--- src/rtl/wireframe_rasterizer_if.sv ---
// Frame-buffer write bus for the wireframe rasterizer.
//   write_en    : pixel write valid (rasterizer -> sink)
//   write_ready : sink can accept a write this cycle (sink -> rasterizer)
//   addr        : linear pixel address y*SCREEN_W + x
//   wf_data     : pixel value
// master = rasterizer side, slave = frame-buffer side.
interface wireframe_rasterizer_if #(
  parameter int ADDR_W  = 17,
  parameter int PIXEL_W = 1
);
  logic               write_en;
  logic               write_ready;
  logic [ADDR_W-1:0]  addr;
  logic [PIXEL_W-1:0] wf_data;

  modport master (output write_en, output addr, output wf_data, input write_ready);
  modport slave  (input write_en, input addr, input wf_data, output write_ready);
endinterface

--- src/rtl/wireframe_rasterizer.sv ---
// Triangle wireframe rasterizer: draws the three edges v0->v1, v1->v2,
// v2->v0 with Bresenham's algorithm and emits one frame-buffer write per
// on-screen pixel. Off-screen pixels are skipped in one cycle each.
// Ports:
//   clk, n_rst        : clock, asynchronous active-low reset
//   start             : draw request, only honoured in IDLE
//   v0_x..v2_y        : signed vertex coordinates, latched on start
//   i_color           : pixel value, latched on start
//   fb (master)       : write_en / write_ready / addr / wf_data bus
//   busy              : triangle in progress (SETUP and DRAW)
//   done              : one-cycle completion pulse
module wireframe_rasterizer #(
  parameter int SCREEN_W = 320,
  parameter int SCREEN_H = 240,
  parameter int COORD_W  = 12,
  parameter int PIXEL_W  = 1,
  parameter int ADDR_W   = $clog2(SCREEN_W*SCREEN_H)
) (
  input  logic                      clk,
  input  logic                      n_rst,
  input  logic                      start,
  input  logic signed [COORD_W-1:0] v0_x,
  input  logic signed [COORD_W-1:0] v0_y,
  input  logic signed [COORD_W-1:0] v1_x,
  input  logic signed [COORD_W-1:0] v1_y,
  input  logic signed [COORD_W-1:0] v2_x,
  input  logic signed [COORD_W-1:0] v2_y,
  input  logic [PIXEL_W-1:0]        i_color,
  output logic                      busy,
  output logic                      done,
  wireframe_rasterizer_if.master    fb
);
  // Two extra bits: |delta| of two COORD_W values needs COORD_W+1 bits
  // unsigned, and 2*err must still fit as a signed value.
  localparam int EW = COORD_W + 2;
  localparam logic signed [EW-1:0] ZERO_S = '0;
  localparam logic signed [EW-1:0] ONE_S  = EW'(1);
  localparam logic signed [EW-1:0] M1_S   = '1;
  localparam logic signed [EW-1:0] W_S    = EW'(SCREEN_W);
  localparam logic signed [EW-1:0] H_S    = EW'(SCREEN_H);

  typedef enum logic [1:0] {IDLE, SETUP, DRAW, DONE} state_t;

  state_t                    state_reg;
  logic signed [COORD_W-1:0] vx_reg [3];
  logic signed [COORD_W-1:0] vy_reg [3];
  logic [PIXEL_W-1:0]        color_reg;
  logic [1:0]                edge_reg;
  logic signed [EW-1:0]      cur_x_reg, cur_y_reg, end_x_reg, end_y_reg;
  logic signed [EW-1:0]      dx_reg, dy_reg, err_reg, sx_reg, sy_reg;
  logic                      write_en_reg, busy_reg, done_reg;
  logic [ADDR_W-1:0]         addr_reg;

  logic signed [EW-1:0] a_x, a_y, b_x, b_y, diff_x, diff_y;
  logic signed [EW-1:0] abs_dx, neg_dy, step_sx, step_sy;
  logic signed [EW-1:0] e2, next_x, next_y, next_err, pt_x, pt_y;
  logic                 step_x, step_y, at_end, consume, pt_on;
  logic [ADDR_W-1:0]    pt_addr;

  always_comb begin
    // Edge endpoints for the current edge index
    a_x = EW'(vx_reg[2]);
    a_y = EW'(vy_reg[2]);
    b_x = EW'(vx_reg[0]);
    b_y = EW'(vy_reg[0]);
    case (edge_reg)
      2'd0: begin
        a_x = EW'(vx_reg[0]); a_y = EW'(vy_reg[0]);
        b_x = EW'(vx_reg[1]); b_y = EW'(vy_reg[1]);
      end
      2'd1: begin
        a_x = EW'(vx_reg[1]); a_y = EW'(vy_reg[1]);
        b_x = EW'(vx_reg[2]); b_y = EW'(vy_reg[2]);
      end
      default: ;
    endcase
    diff_x  = b_x - a_x;
    diff_y  = b_y - a_y;
    abs_dx  = diff_x[EW-1] ? -diff_x : diff_x;
    neg_dy  = diff_y[EW-1] ? diff_y : -diff_y;
    step_sx = diff_x[EW-1] ? M1_S : ONE_S;
    step_sy = diff_y[EW-1] ? M1_S : ONE_S;

    // Bresenham step; both tests use the error before this step
    e2       = err_reg <<< 1;
    step_x   = (e2 >= dy_reg);
    step_y   = (e2 <= dx_reg);
    next_x   = cur_x_reg + (step_x ? sx_reg : ZERO_S);
    next_y   = cur_y_reg + (step_y ? sy_reg : ZERO_S);
    next_err = err_reg + (step_x ? dy_reg : ZERO_S) + (step_y ? dx_reg : ZERO_S);

    at_end  = (cur_x_reg == end_x_reg) && (cur_y_reg == end_y_reg);
    // A clipped pixel (write_en low while drawing) is consumed at once
    consume = write_en_reg ? fb.write_ready : 1'b1;

    // Pixel that will be presented next: the edge start in SETUP,
    // otherwise the stepped position
    pt_x    = (state_reg == SETUP) ? a_x : next_x;
    pt_y    = (state_reg == SETUP) ? a_y : next_y;
    pt_on   = (pt_x >= ZERO_S) && (pt_x < W_S) && (pt_y >= ZERO_S) && (pt_y < H_S);
    pt_addr = ADDR_W'(pt_y) * ADDR_W'(SCREEN_W) + ADDR_W'(pt_x);
  end

  always_ff @(posedge clk or negedge n_rst) begin
    if (!n_rst) begin
      state_reg <= IDLE;
      for (int i = 0; i < 3; i++) begin
        vx_reg[i] <= '0;
        vy_reg[i] <= '0;
      end
      color_reg    <= '0;
      edge_reg     <= '0;
      cur_x_reg    <= '0;
      cur_y_reg    <= '0;
      end_x_reg    <= '0;
      end_y_reg    <= '0;
      dx_reg       <= '0;
      dy_reg       <= '0;
      err_reg      <= '0;
      sx_reg       <= '0;
      sy_reg       <= '0;
      write_en_reg <= 1'b0;
      addr_reg     <= '0;
      busy_reg     <= 1'b0;
      done_reg     <= 1'b0;
    end else begin
      case (state_reg)
        IDLE: begin
          done_reg     <= 1'b0;
          write_en_reg <= 1'b0;
          if (start) begin
            vx_reg[0] <= v0_x; vy_reg[0] <= v0_y;
            vx_reg[1] <= v1_x; vy_reg[1] <= v1_y;
            vx_reg[2] <= v2_x; vy_reg[2] <= v2_y;
            color_reg <= i_color;
            edge_reg  <= 2'd0;
            busy_reg  <= 1'b1;
            state_reg <= SETUP;
          end
        end
        SETUP: begin
          cur_x_reg    <= a_x;
          cur_y_reg    <= a_y;
          end_x_reg    <= b_x;
          end_y_reg    <= b_y;
          dx_reg       <= abs_dx;
          dy_reg       <= neg_dy;
          err_reg      <= abs_dx + neg_dy;
          sx_reg       <= step_sx;
          sy_reg       <= step_sy;
          write_en_reg <= pt_on;
          addr_reg     <= pt_addr;
          state_reg    <= DRAW;
        end
        DRAW: begin
          if (consume) begin
            if (at_end) begin
              write_en_reg <= 1'b0;
              if (edge_reg == 2'd2) begin
                busy_reg  <= 1'b0;
                done_reg  <= 1'b1;
                state_reg <= DONE;
              end else begin
                edge_reg  <= edge_reg + 2'd1;
                state_reg <= SETUP;
              end
            end else begin
              cur_x_reg    <= next_x;
              cur_y_reg    <= next_y;
              err_reg      <= next_err;
              write_en_reg <= pt_on;
              addr_reg     <= pt_addr;
            end
          end
        end
        DONE: begin
          done_reg  <= 1'b0;
          state_reg <= IDLE;
        end
        default: state_reg <= IDLE;
      endcase
    end
  end

  assign fb.write_en = write_en_reg;
  assign fb.addr     = addr_reg;
  assign fb.wf_data  = color_reg;
  assign busy        = busy_reg;
  assign done        = done_reg;
endmodule

--- src/flat_wrapper.sv ---
// flat-port wrapper written by rule: the top's interface ports become plain ports
module wireframe_rasterizer_flat 
#(
  parameter int SCREEN_W = 320,
  parameter int SCREEN_H = 240,
  parameter int COORD_W  = 12,
  parameter int PIXEL_W  = 1,
  parameter int ADDR_W   = $clog2(SCREEN_W*SCREEN_H)
)
  (clk, n_rst, start, v0_x, v0_y, v1_x, v1_y, v2_x, v2_y, i_color, busy, done, fb_write_en, fb_addr, fb_wf_data, fb_write_ready);
  wireframe_rasterizer_if #(.ADDR_W(ADDR_W), .PIXEL_W(PIXEL_W)) fb_i ();
  input  logic clk;
  input  logic n_rst;
  input  logic start;
  input  logic signed [COORD_W-1:0] v0_x;
  input  logic signed [COORD_W-1:0] v0_y;
  input  logic signed [COORD_W-1:0] v1_x;
  input  logic signed [COORD_W-1:0] v1_y;
  input  logic signed [COORD_W-1:0] v2_x;
  input  logic signed [COORD_W-1:0] v2_y;
  input  logic [PIXEL_W-1:0] i_color;
  output logic busy;
  output logic done;
  output wire logic [$bits(fb_i.write_en)-1:0] fb_write_en;
  output wire logic [$bits(fb_i.addr)-1:0] fb_addr;
  output wire logic [$bits(fb_i.wf_data)-1:0] fb_wf_data;
  input wire logic [$bits(fb_i.write_ready)-1:0] fb_write_ready;
  assign fb_write_en = fb_i.write_en;
  assign fb_addr = fb_i.addr;
  assign fb_wf_data = fb_i.wf_data;
  assign fb_i.write_ready = fb_write_ready;
  wireframe_rasterizer #(.SCREEN_W(SCREEN_W), .SCREEN_H(SCREEN_H), .COORD_W(COORD_W), .PIXEL_W(PIXEL_W), .ADDR_W(ADDR_W)) u_core (.clk(clk), .n_rst(n_rst), .start(start), .v0_x(v0_x), .v0_y(v0_y), .v1_x(v1_x), .v1_y(v1_y), .v2_x(v2_x), .v2_y(v2_y), .i_color(i_color), .busy(busy), .done(done), .fb(fb_i));
endmodule
--- config.mk ---
export PLATFORM = asap7
export DESIGN_NAME = wireframe_rasterizer_flat
export DESIGN_NICKNAME = d
export VERILOG_FILES = /design/src/rtl/wireframe_rasterizer_if.sv /design/src/rtl/wireframe_rasterizer.sv /design/src/flat_wrapper.sv
export SDC_FILE = /design/constraint.sdc
export NUM_CORES = 1
export LEC_CHECK = 0
export BUFFER_PORTS_ARGS = -buffer_cell BUFx2_ASAP7_75t_R
export CAP_MARGIN = 5
export CELL_PAD_IN_SITES_DETAIL_PLACEMENT = 0
export CELL_PAD_IN_SITES_GLOBAL_PLACEMENT = 2
export CORE_MARGIN = 3
export CORE_UTILIZATION = 42
export CORNER = BC
export DETAILED_ROUTE_END_ITERATION = 12
export GPL_ROUTABILITY_DRIVEN = 0
export PLACE_DENSITY_LB_ADDON = 0.15
export SETUP_SLACK_MARGIN = 2.0
export SLEW_MARGIN = 10
export SYNTH_ARGS = -nofsm -noshare
export SYNTH_HDL_FRONTEND = slang
export SYNTH_SLANG_ARGS = --single-unit
--- constraint.sdc ---
# times in ps, capacitances in fF
create_clock -name clk -period 815 [get_ports clk]
set_input_delay 40.75 -clock clk [delete_from_list [all_inputs] [get_ports clk]]
set_output_delay 40.75 -clock clk [all_outputs]
set_load 2 [all_outputs]
--- asap7_excerpts/config.mk ---
# Some lines of asap7/config.mk
# The design's config.mk overrides what is set with ?=.
export DONT_USE_CELLS          = *x1p*_ASAP7* *xp*_ASAP7*
export DONT_USE_CELLS          += SDF* ICG*
export PLACE_DENSITY ?= 0.60
export MIN_ROUTING_LAYER       ?= M2
export MIN_CLK_ROUTING_LAYER   ?= M4
export MAX_ROUTING_LAYER       ?= M7
--- asap7_excerpts/tech.lef ---
# Some lines of asap7/lef/asap7_tech_1x_201209.lef
LAYER M1
  TYPE ROUTING ;
  DIRECTION VERTICAL ;
  PITCH 0.036 ;
  WIDTH 0.018 ;
END M1
LAYER M2
  TYPE ROUTING ;
  DIRECTION HORIZONTAL ;
  WIDTH 0.018 ;
  PITCH 0.045 0.036 ;
END M2
LAYER M3
  TYPE ROUTING ;
  DIRECTION VERTICAL ;
  PITCH 0.036 ;
  WIDTH 0.018 ;
END M3
LAYER M4
  TYPE ROUTING ;
  DIRECTION HORIZONTAL ;
  PITCH 0.048 ;
  WIDTH 0.024 ;
END M4
LAYER M5
  TYPE ROUTING ;
  DIRECTION VERTICAL ;
  PITCH 0.048 ;
  WIDTH 0.024 ;
END M5
LAYER M6
  TYPE ROUTING ;
  DIRECTION HORIZONTAL ;
  PITCH 0.064 ;
  WIDTH 0.032 ;
END M6
LAYER M7
  TYPE ROUTING ;
  DIRECTION VERTICAL ;
  PITCH 0.064 ;
  WIDTH 0.032 ;
  TYPE ROUTING ;
  DIRECTION VERTICAL ;
END M7
# Some lines of asap7/lef/asap7sc7p5t_28_R_1x_220121a.lef
SITE asap7sc7p5t
  CLASS CORE ;
  SIZE 0.054 BY 0.270 ;
END asap7sc7p5t
--- asap7_excerpts/setRC.tcl ---
# Some lines of asap7/setRC.tcl
# Resistance in kohm and capacitance in fF, per um of wire. Final timing uses extracted values instead.
set_layer_rc -layer M2 -resistance 4.62311E-02 -capacitance 1.84542E-01
set_layer_rc -layer M3 -resistance 3.63251E-02 -capacitance 1.53955E-01
set_layer_rc -layer M4 -resistance 2.03083E-02 -capacitance 1.89434E-01
set_layer_rc -layer M5 -resistance 1.93005E-02 -capacitance 1.71593E-01
set_layer_rc -layer M6 -resistance 1.18619E-02 -capacitance 1.76146E-01
set_layer_rc -layer M7 -resistance 1.25311E-02 -capacitance 1.47030E-01
set_wire_rc -signal -resistance 3.23151E-02 -capacitance 1.73323E-01
set_wire_rc -clock -resistance 5.13971E-02 -capacitance 1.44549E-01
--- asap7_excerpts/cells.lib ---
/* Parts of the Liberty data used for synthesis and timing (excerpt, values as in the source).
   Cells: for some kinds of gate, the type with the most total area after synthesis. It also covers
   part of the worst setup path after synthesis. Some of that path's arcs have their delay table,
   with only the index points near the path's slews and loads. Of an arc's conditions, only those
   that set its delay on the path are kept. All files have the units and conditions of the first.
   Everything else is left out. */
/* asap7/lib/NLDM/asap7sc7p5t_AO_RVT_FF_nldm_211120.lib.gz */
library (asap7sc7p5t_AO_RVT_FF_nldm_211120) {
  delay_model : table_lookup;
  capacitive_load_unit (1,ff);
  leakage_power_unit : "1pW";
  time_unit : "1ps";
  voltage_unit : "1V";
  nom_temperature : 0;
  nom_voltage : 0.77;
  operating_conditions (PVT_0P77V_0C) {
    process : 1;
    temperature : 0;
    voltage : 0.77;
  }
  lu_table_template (delay_template_7x7_x1) {
    variable_1 : input_net_transition;
    variable_2 : total_output_net_capacitance;
  }
  cell (AO21x1_ASAP7_75t_R) {
    area : 0.08748;
    leakage_power () {
      value : 82.0151;
    }
    pin (Y) {
      direction : output;
      function : "(A1 * A2) + (B)";
      max_capacitance : 46.08;
    }
    pin (A1) {
      direction : input;
      capacitance : 0.620008;
      rise_capacitance : 0.620008;
      fall_capacitance : 0.611597;
    }
    pin (A2) {
      direction : input;
      capacitance : 0.634173;
      rise_capacitance : 0.634173;
      fall_capacitance : 0.634001;
    }
    pin (B) {
      direction : input;
      capacitance : 0.634463;
      rise_capacitance : 0.626818;
      fall_capacitance : 0.634463;
    }
  }
  cell (AOI21x1_ASAP7_75t_R) {
    area : 0.11664;
    pin (Y) {
      direction : output;
      function : "(!A1 * !B) + (!A2 * !B)";
      max_capacitance : 23.04;
      timing () {
        related_pin : "B";
        timing_sense : negative_unate;
        timing_type : combinational;
        when : "(A1 * !A2)";
        cell_rise (delay_template_7x7_x1) {
          index_1 ("5, 10");
          index_2 ("0.72, 1.44");
          values ( \
            "7.57425, 9.47029", \
            "9.04459, 10.9626" \
          );
        }
      }
    }
    pin (A1) {
      direction : input;
      capacitance : 1.23979;
      rise_capacitance : 1.22328;
      fall_capacitance : 1.23979;
    }
    pin (A2) {
      direction : input;
      capacitance : 1.08977;
      rise_capacitance : 1.08884;
      fall_capacitance : 1.08977;
    }
    pin (B) {
      direction : input;
      capacitance : 1.24162;
      rise_capacitance : 1.24162;
      fall_capacitance : 1.23913;
    }
  }
}
/* asap7/lib/NLDM/asap7sc7p5t_INVBUF_RVT_FF_nldm_220122.lib.gz */
library (asap7sc7p5t_INVBUF_RVT_FF_nldm_211120) {
  lu_table_template (delay_template_7x7_x1) {
    variable_1 : input_net_transition;
    variable_2 : total_output_net_capacitance;
  }
  cell (INVx1_ASAP7_75t_R) {
    area : 0.04374;
    pin (Y) {
      direction : output;
      function : "!A";
      max_capacitance : 46.08;
      timing () {
        related_pin : "A";
        timing_sense : negative_unate;
        timing_type : combinational;
        cell_fall (delay_template_7x7_x1) {
          index_1 ("10, 20, 40");
          index_2 ("0.72, 1.44, 2.88, 5.76");
          values ( \
            "5.91043, 7.93671, 11.3697, 17.9746", \
            "7.4414, 10.1602, 14.3589, 21.2492", \
            "9.35102, 13.0167, 18.6943, 27.2499" \
          );
        }
      }
    }
    pin (A) {
      direction : input;
      capacitance : 0.683716;
      rise_capacitance : 0.683678;
      fall_capacitance : 0.683716;
    }
  }
}
/* asap7/lib/NLDM/asap7sc7p5t_OA_RVT_FF_nldm_211120.lib.gz */
library (asap7sc7p5t_OA_RVT_FF_nldm_211120) {
  lu_table_template (delay_template_7x7_x1) {
    variable_1 : input_net_transition;
    variable_2 : total_output_net_capacitance;
  }
  cell (OA211x2_ASAP7_75t_R) {
    area : 0.11664;
    pin (Y) {
      direction : output;
      function : "(A1 * B * C) + (A2 * B * C)";
      max_capacitance : 92.16;
      timing () {
        related_pin : "A2";
        timing_sense : positive_unate;
        timing_type : combinational;
        cell_fall (delay_template_7x7_x1) {
          index_1 ("10, 20, 40, 80");
          index_2 ("1.44, 2.88, 5.76");
          values ( \
            "23.5575, 26.3436, 30.8953", \
            "26.6167, 29.4031, 33.9049", \
            "32.2548, 35.0184, 39.5436", \
            "40.6716, 43.6046, 48.3554" \
          );
        }
      }
    }
    pin (A1) {
      direction : input;
      capacitance : 0.541166;
      rise_capacitance : 0.536639;
      fall_capacitance : 0.541166;
    }
    pin (A2) {
      direction : input;
      capacitance : 0.570419;
      rise_capacitance : 0.570067;
      fall_capacitance : 0.570419;
    }
    pin (B) {
      direction : input;
      capacitance : 0.437017;
      rise_capacitance : 0.437017;
      fall_capacitance : 0.430291;
    }
    pin (C) {
      direction : input;
      capacitance : 0.447261;
      rise_capacitance : 0.447261;
      fall_capacitance : 0.439142;
    }
  }
}
/* asap7/lib/NLDM/asap7sc7p5t_SIMPLE_RVT_FF_nldm_211120.lib.gz */
library (asap7sc7p5t_SIMPLE_RVT_FF_nldm_250407) {
  lu_table_template (delay_template_7x7) {
    variable_1 : input_net_transition;
    variable_2 : total_output_net_capacitance;
  }
  cell (AND3x1_ASAP7_75t_R) {
    area : 0.08748;
    pin (Y) {
      direction : output;
      function : "(A * B * C)";
      max_capacitance : 46.08;
      timing () {
        related_pin : "B";
        timing_sense : positive_unate;
        timing_type : combinational;
        cell_fall (delay_template_7x7) {
          index_1 ("20, 40");
          index_2 ("0.72, 1.44, 2.88");
          values ( \
            "15.1641, 17.1399, 20.6945", \
            "18.8253, 20.8739, 24.4796" \
          );
        }
      }
    }
    pin (A) {
      direction : input;
      capacitance : 0.653322;
      rise_capacitance : 0.652422;
      fall_capacitance : 0.653322;
    }
    pin (B) {
      direction : input;
      capacitance : 0.612447;
      rise_capacitance : 0.612447;
      fall_capacitance : 0.601276;
    }
    pin (C) {
      direction : input;
      capacitance : 0.645417;
      rise_capacitance : 0.645417;
      fall_capacitance : 0.633478;
    }
  }
  cell (MAJx2_ASAP7_75t_R) {
    area : 0.13122;
    pin (Y) {
      direction : output;
      function : "(A * B) + (A * C) + (B * C)";
      max_capacitance : 92.16;
      timing () {
        related_pin : "C";
        timing_sense : positive_unate;
        timing_type : combinational;
        when : "(A * !B)";
        cell_rise (delay_template_7x7) {
          index_1 ("5, 10, 20");
          index_2 ("1.44, 2.88");
          values ( \
            "17.1537, 19.7419", \
            "18.2485, 20.8352", \
            "20.1717, 22.7621" \
          );
        }
      }
    }
    pin (A) {
      direction : input;
      capacitance : 0.660089;
      rise_capacitance : 0.660089;
      fall_capacitance : 0.659783;
    }
    pin (B) {
      direction : input;
      capacitance : 1.2507;
      rise_capacitance : 1.23965;
      fall_capacitance : 1.2507;
    }
    pin (C) {
      direction : input;
      capacitance : 1.07706;
      rise_capacitance : 1.07451;
      fall_capacitance : 1.07706;
    }
  }
  cell (NOR2x1_ASAP7_75t_R) {
    area : 0.08748;
    cell_leakage_power : 45.8729;
    leakage_power () {
      value : 45.8729;
    }
    pin (Y) {
      direction : output;
      function : "(!A * !B)";
      max_capacitance : 46.08;
    }
    pin (A) {
      direction : input;
      capacitance : 1.08944;
      rise_capacitance : 1.05275;
      fall_capacitance : 1.08944;
    }
    pin (B) {
      direction : input;
      capacitance : 1.10419;
      rise_capacitance : 1.10419;
      fall_capacitance : 1.10223;
    }
  }
  cell (XNOR2x2_ASAP7_75t_R) {
    area : 0.16038;
    cell_leakage_power : 154.365;
    leakage_power () {
      value : 154.365;
    }
    pin (Y) {
      direction : output;
      function : "(A * B) + (!A * !B)";
      max_capacitance : 92.16;
    }
    pin (A) {
      direction : input;
      capacitance : 1.08224;
      rise_capacitance : 1.07583;
      fall_capacitance : 1.08224;
    }
    pin (B) {
      direction : input;
      capacitance : 1.01434;
      rise_capacitance : 1.01434;
      fall_capacitance : 0.918217;
    }
  }
}
/* asap7/lib/NLDM/asap7sc7p5t_SEQ_RVT_FF_nldm_220123.lib */
library (asap7sc7p5t_SEQ_RVT_FF_nldm_220123) {
  cell (DFFASRHQNx1_ASAP7_75t_R) {
    area : 0.37908;
    leakage_power () {
      value : 190.671;
    }
    pin (QN) {
      direction : output;
      function : "IQN";
      max_capacitance : 46.08;
    }
    pin (CLK) {
      direction : input;
      capacitance : 0.503152;
      rise_capacitance : 0.503152;
      fall_capacitance : 0.502958;
    }
    pin (D) {
      direction : input;
      capacitance : 0.623429;
      rise_capacitance : 0.623429;
      fall_capacitance : 0.620511;
    }
    pin (RESETN) {
      direction : input;
      capacitance : 0.802909;
      rise_capacitance : 0.802909;
      fall_capacitance : 0.800303;
    }
    pin (SETN) {
      direction : input;
      capacitance : 1.16446;
      rise_capacitance : 1.16211;
      fall_capacitance : 1.16446;
    }
    ff (IQN,IQNN) {
      clear : "!SETN";
      clocked_on : "CLK";
      next_state : "!D";
      preset : "!RESETN";
    }
  }
}
== Yosys cells after proc, flatten, opt, wreduce, memory -nomap -nowiden ==
Index checks and enable logic that the tools add are counted.
W data, S select, Z words.

* Memories: 0
* Logic and storage cells: 120
* Bits in latches: 0
* Memory bits (writable): 0
* Register bits after elaboration: 223
* ROM bits: 0
* Input bits: 77

* Bitwise gates (word level): 0
* Eq/ne operators: 13
* Multiply operators: 1
* Add/subtract/negate cells: 11
* Divide/modulo/power cells: 0
* Shifts and indexed selects: 0
* Mux-type cells: 49
* Reductions and logical operators: 18
* Order comparisons: 6

{| class="wikitable"
|+ Operators by type and width
! cell !! count
|-
| $mux W14 || 16
|-
| $pmux W14 S2 || 7
|-
| $add A14 B14 Y14 || 5
|-
| $mux W17 || 2
|-
| $pmux W17 S2 || 1
|-
| $eq A14 B14 Y1 || 2
|-
| $ge A14 B1 Y1 const B || 2
|-
| $neg A14 Y14 || 2
|-
| $sub A14 B14 Y14 || 2
|-
| $add A17 B14 Y17 || 1
|-
| $mux W2 || 8
|-
| $ge A14 B14 Y1 || 1
|-
| $le A14 B14 Y1 || 1
|-
| $lt A14 B10 Y1 const B || 1
|-
| $lt A14 B9 Y1 const B || 1
|-
| $mul A14 B4 Y11 const B || 1
|-
| $mux W1 || 10
|-
| $reduce_and A5 Y1 || 2
|-
| $pmux W2 S4 || 1
|-
| $eq A2 B2 Y1 const B || 3
|-
| $ne A2 B1 Y1 const B || 3
|-
| $ne A2 B2 Y1 const B || 3
|-
| $reduce_and A3 Y1 || 2
|-
| $reduce_bool A2 Y1 || 3
|-
| 11 further kinds || 18
|}

== Longest topological paths before layout ==
* Depth after elaboration: 11
* Mapped depth: 35

== Worst setup path before layout ==
Ideal clock, no wire load.

* Path type: flip-flop to flip-flop
* From: register u_core.edge_reg[0]
* To: register u_core.err_reg[11]
* Data arrival time: 677.7 ps
* Stages on the path, launching flop included: 36
* Library setup time: 14.8 ps
* Required time: 800.2 ps
* Buffers on the path: 5
* Path slack: 122.5 ps
* Clock period less this slack: 692.5 ps
* Cell sequence: DFFASRHQNx1 -> BUFx3 -> BUFx3 -> BUFx2 -> OA211x2 -> AO21x1 -> BUFx2 -> OR2x2 -> AO21x1 -> AND3x1 -> OA211x2 -> AOI211x1 -> INVx1 -> MAJx2 -> MAJx2 -> FAx1 -> BUFx2 -> AND2x2 -> XNOR2x2 -> FAx1 -> INVx1 -> FAx1 -> INVx1 -> FAx1 -> INVx1 -> FAx1 -> INVx1 -> OA21x2 -> AOI21x1 -> MAJx2 -> MAJx2 -> OA21x2 -> MAJx2 -> MAJx2 -> XNOR2x2 -> OA211x2

{| class="wikitable"
|+ RTL lines
! element !! RTL line !! RTL
|-
| start: declaration || wireframe_rasterizer.sv:48 || <nowiki>logic [1:0] edge_reg;</nowiki>
|-
| start signal: assignment || wireframe_rasterizer.sv:164 || <nowiki>edge_reg <= edge_reg + 2'd1;</nowiki>
|-
| $eq A2 B1 Y1 or $logic_not A2 Y1 (tied branches) || wireframe_rasterizer.sv:66 || <nowiki>case (edge_reg)</nowiki>
|-
| $pmux W14 S2 * || wireframe_rasterizer.sv:66 ||
|-
| named net u_core.b_x[5] || wireframe_rasterizer.sv:54 || <nowiki>logic signed [EW-1:0] a_x, a_y, b_x, b_y, diff_x, diff_y;</nowiki>
|-
| $sub A14 B14 Y14 * || wireframe_rasterizer.sv:77 || <nowiki>diff_x = b_x - a_x;</nowiki>
|-
| named net u_core.diff_x[13] || wireframe_rasterizer.sv:54 ||
|-
| $mux W14 * || wireframe_rasterizer.sv:79 || <nowiki>abs_dx = diff_x[EW-1] ? -diff_x : diff_x;</nowiki>
|-
| named net u_core.abs_dx[1] || wireframe_rasterizer.sv:55 || <nowiki>logic signed [EW-1:0] abs_dx, neg_dy, step_sx, step_sy;</nowiki>
|-
| $add A14 B14 Y14 * || wireframe_rasterizer.sv:148 || <nowiki>err_reg <= abs_dx + neg_dy;</nowiki>
|-
| $pmux W14 S2 * || wireframe_rasterizer.sv:127 || <nowiki>case (state_reg)</nowiki>
|-
| end signal: assignment || wireframe_rasterizer.sv:148 ||
|-
| end signal: assignment || wireframe_rasterizer.sv:170 || <nowiki>err_reg <= next_err;</nowiki>
|-
| end: declaration || wireframe_rasterizer.sv:50 || <nowiki>logic signed [EW-1:0] dx_reg, dy_reg, err_reg, sx_reg, sy_reg;</nowiki>
|}

The timed path passes the listed nets; every way through them passes the cells marked *.
A chain may end at the register's enable or synchronous reset.

== Final worst setup path ==
* From: register u_core.edge_reg[1]
* To: register u_core.err_reg[11]

{| class="wikitable"
|+ RTL lines
! element !! RTL line
|-
| $eq A2 B1 Y1 or $logic_not A2 Y1 (tied branches) || wireframe_rasterizer.sv:66
|-
| $pmux W14 S2 || wireframe_rasterizer.sv:66
|-
| $sub A14 B14 Y14 * || wireframe_rasterizer.sv:77
|-
| named net u_core.diff_x[13] || wireframe_rasterizer.sv:54
|-
| $mux W14 * || wireframe_rasterizer.sv:79
|-
| named net u_core.abs_dx[2] || wireframe_rasterizer.sv:55
|-
| $add A14 B14 Y14 * || wireframe_rasterizer.sv:148
|-
| $pmux W14 S2 * || wireframe_rasterizer.sv:127
|}

Marked as above.

== The excerpt's cells in the synthesized netlist ==
{| class="wikitable"
|+ Instances and area
! library cell !! count !! area (um2)
|-
| DFFASRHQNx1 || 190 || 72.025
|-
| AO21x1 || 218 || 19.071
|-
| XNOR2x2 || 111 || 17.802
|-
| NOR2x1 || 127 || 11.110
|-
| INVx1 || 207 || 9.054
|-
| OA211x2 || 70 || 8.165
|-
| MAJx2 || 49 || 6.430
|-
| AOI21x1 || 35 || 4.082
|-
| AND3x1 || 28 || 2.449
|-
| other types (40) || 794 || 86.401
|-
| total || 1829 || 236.590
|}

== Slew, load and delay along the worst setup path after synthesis ==
Ideal clock, no wire load.

* Path type: flip-flop to flip-flop
* Clock arrival at the launching flip-flop: 0.0 ps

{| class="wikitable"
|+ Arc by arc
! library cell !! arc !! transitions !! input slew (ps) !! load (fF) !! cell delay (ps)
|-
| DFFASRHQNx1 || CLK to QN || rise to fall || 0.0 || 4.12 || 49.4
|-
| BUFx3 || A to Y || fall to fall || 32.7 || 7.43 || 25.7
|-
| BUFx3 || A to Y || fall to fall || 16.1 || 8.78 || 22.5
|-
| BUFx2 || A to Y || fall to fall || 17.7 || 8.41 || 26.6
|-
| OA211x2 || A2 to Y || fall to fall || 23.8 || 0.63 || 26.1
|-
| AO21x1 || B to Y || fall to fall || 9.2 || 0.58 || 15.5
|-
| BUFx2 || A to Y || fall to fall || 6.8 || 3.89 || 17.5
|-
| OR2x2 || A to Y || fall to fall || 12.8 || 1.87 || 19.2
|-
| AO21x1 || B to Y || fall to fall || 10.5 || 3.52 || 23.7
|-
| AND3x1 || B to Y || fall to fall || 20.4 || 1.19 || 16.5
|-
| OA211x2 || A1 to Y || fall to fall || 8.6 || 0.98 || 22.2
|-
| AOI211x1 || B to Y || fall to rise || 10.1 || 1.76 || 14.5
|-
| (+12 left out) || -- || -- || -- || -- || --
|-
| INVx1 || A to Y || rise to fall || 25.6 || 2.31 || 13.8
|-
| FAx1 || CI to CON || fall to rise || 17.1 || 1.76 || 22.7
|-
| INVx1 || A to Y || rise to fall || 36.4 || 0.63 || 8.6
|-
| OA21x2 || B to Y || fall to fall || 10.8 || 1.24 || 14.1
|-
| AOI21x1 || B to Y || fall to rise || 7.7 || 1.07 || 9.3
|-
| MAJx2 || C to Y || rise to rise || 13.4 || 2.15 || 20.2
|-
| MAJx2 || C to Y || rise to rise || 11.3 || 0.65 || 17.1
|-
| OA21x2 || A2 to Y || rise to rise || 7.4 || 2.15 || 17.1
|-
| MAJx2 || C to Y || rise to rise || 10.8 || 1.07 || 17.8
|-
| MAJx2 || C to Y || rise to rise || 8.2 || 1.08 || 17.2
|-
| XNOR2x2 || A to Y || rise to rise || 8.2 || 0.57 || 20.1
|-
| OA211x2 || A2 to Y || rise to rise || 6.4 || 0.62 || 17.6
|}

* Data arrival time: 677.7 ps
* Required time: 800.2 ps
* Path slack: 122.5 ps

==> metrics.csv <==
metric,value,unit
Initial Utilization,42.5,%
Switch Pwr,0.197,mW
Post-synth top cells,"AO21x1 (218), INVx1 (207), DFFASRHQNx1 (190)",
mapped cell area,237,um2
part of the power in registers,36.4,%
Ant. Diodes,0,
initial DRC count,447,
syn avg cell area,0.129,um2
TritonCTS Buffers,17,
combinational fraction of design power,5.9,%
Die Area,884,um2
top cell type's share of synthesized area,30.4,%
Final TNS setup,0,ps
RSZ-0062 raised after global routing,no,
row cnt,87,
Area Growth Syn to Fin,13.8,%
Synth async-reset ratio,100,%
CP Max Fanout,17,
Worst-Skew Late Latency,66,ps
number of gates resized after CTS,0,
fmax,1340,MHz
Max Cap Viol,0,
switching share of power,29.0,%
vias in the first global route,15796,
DRT Wirelength,6.02,mm
"top cells by area, synth","DFFASRHQNx1 (30%), AO21x1 (8.1%), XNOR2x2 (7.5%)",
Final HPWL DP,4.50,mm
Final Hold Viols,0,
Final #Nets,2298,
router iterations before antenna repair,5,
fillers,2947,
IO Count,98,
share of layout cells above drive strength 1,38.0,%
Syn Inst Count,1829,
most area-hungry cell type in the Yosys netlist,DFFASRHQNx1,
Leak,181,nW
drt drc,0,
first-pass GRT wire length,9.08,mm
setup violators final,0,
placed cell count,2187,
Hold Buf Count CTS,148,
H-tree depth,4,
pwr dens,2520,nW/um2
status,finished clean,
"Worst Path Class, Setup",flop to flop,
Worst setup EP type,flop,
clock-pin slew on the worst setup and hold paths,13,ps
Slew HR,7.82,%
yosys warns,1,
DIE HEIGHT,29.7,um
DR vias,17700,
GRT Total Usage,8.10,%
final critical-path required period,748,ps
top-count cell post-synth,AO21x1,
clock sink count,190,
Final ANT Viol Nets,0,
post-CTS setup buffer count,0,
Seq cells post-synth,190,
final std cells w/o fill,2367,
count of cell types in the netlist,49,
Die X,29.7,um
TritonCTS clock tree,built,
max incr delay on CP,46,ps
Worst Setup Start Kind,flop,
Longest Clk Path Bufs,2,
"Seq/Total Area, Yosys",30.4,%
CP arrival,794,ps
Final Max Slew Viols,0,
Final Skew,8.32,ps
port bufs,97,
CP max stage cell,DFFASRHQNx1,
Final Cell Area,269,um2
GRT Residual Overflow,0,
Worst-Margin Slew,295,ps
worst min path class,input port to async pin,
FF-to-FF path depth,32,
peak supply drop,1.51,mV
Worst EP required,861,ps
dpl cell area,250,um2
Power Internal,0.483,mW
vias per cell,7.48,
fin crit share,91.8,%
top_reg_cell synth,DFFASRHQNx1,
Clock Power Share,57.7,%
routed len/inst,2.54,um
largest net degree at the start of global routing,93,
Clock Tree Root,BUFx8,
Core ar.,557,um2
## worst paths after layout
check	startpoint	endpoint	slack, ps
max in group asynchronous	n_rst	u_core.cur_y_reg[8]	663
hold / removal	n_rst	u_core.fb.addr[12]	7
hold reg to reg	u_core.fb.addr[1]	u_core.fb.addr[1]	39
setup / recovery	u_core.edge_reg[1]	u_core.err_reg[11]	67
setup reg to reg	u_core.edge_reg[1]	u_core.err_reg[11]	67
min in group clk	v2_y[11]	u_core.vy_reg[11]	10
## stage by stage
step | total power, mW | worst slack, ps | hold WS [ps] | util (%)
floorplan | 0.261 | 122 | 23.8 | -
global placement | 0.278 | 80.7 | 38.8 | 44.8
detailed placement | 0.278 | 73.0 | 39.2 | 44.8
CTS | 0.686 | 66.9 | 5.09 | 48.4
global route | 0.700 | 34.4 | 4.78 | 48.4
finish | 0.680 | 67.0 | 6.69 | 48.4
## cell type report
type                            instances  area, um2  area share (%)
Sequential cell                       190       72.0            26.7
Inverter                              210       9.23            3.43
Clock inverter                         13       3.16            1.17
Timing Repair Buffer                  262       19.6            7.28
Multi-Input combinational cell       1309        146            54.3
Tap cell                              174       5.07            1.88
Tie cell                              190       8.31            3.09
Clock buffer                           19       5.72            2.12
## layout by cell type (no fill, tap or decap), drive strengths merged, types with 35 or more instances in the layout
master,synthesis,layout
NOR2,127,127
DFFASRHQN,190,190
AO21,220,220
MAJ,49,49
OA21,102,102
OR3,55,55
OA211,70,70
XNOR2,117,117
FA,41,41
XOR2,46,46
BUF,119,281
AND2,102,102
NAND2,123,123
INV,210,215
AOI21,35,35
TIEHI,1,190
## cells by family after synthesis
family / synth area share, %
buffers and inverters: 7.81
adders and majority gates: 6.26
other: 0.0185
DFF: 30.4
and+or+nand+nor: 20.9
AOI/OAI and AO/OA: 23.5
xor gates and xnor gates: 11.1
## per-layer routing
| metal | vias up | track usage [%] | wire length (um) |
|---|---|---|---|
| M7 | - | 0.0562 | 5 |
| M6 | 2 | 0.0818 | 6 |
| M5 | 4 | 2.04 | 149 |
| M4 | 106 | 2.67 | 518 |
| M3 | 852 | 15.6 | 2840 |
| M2 | 10178 | 19.1 | 2500 |
| M1 | 6558 | - | - |
## power by group through the flow
stage | combinational [mW] | clock [mW] | sequential, mW
finish | 0.0403 | 0.392 | 0.247
global route | 0.0430 | 0.410 | 0.247
CTS | 0.0401 | 0.398 | 0.247
detailed placement | 0.0247 | 0 | 0.253
global placement | 0.0247 | 0 | 0.253
floorplan | 0.00828 | 0 | 0.253
## worst max-delay path: cells and delay by family, from the launching register on
family | cells | cell delay [ps]
compound gates | 10 | 202
xor+xnor | 2 | 47
fa+ha+maj | 10 | 216
buf+inv | 7 | 159
flops | 1 | 46
simple gates | 3 | 53
No activity file was read; power rests on OpenSTA's default activity.
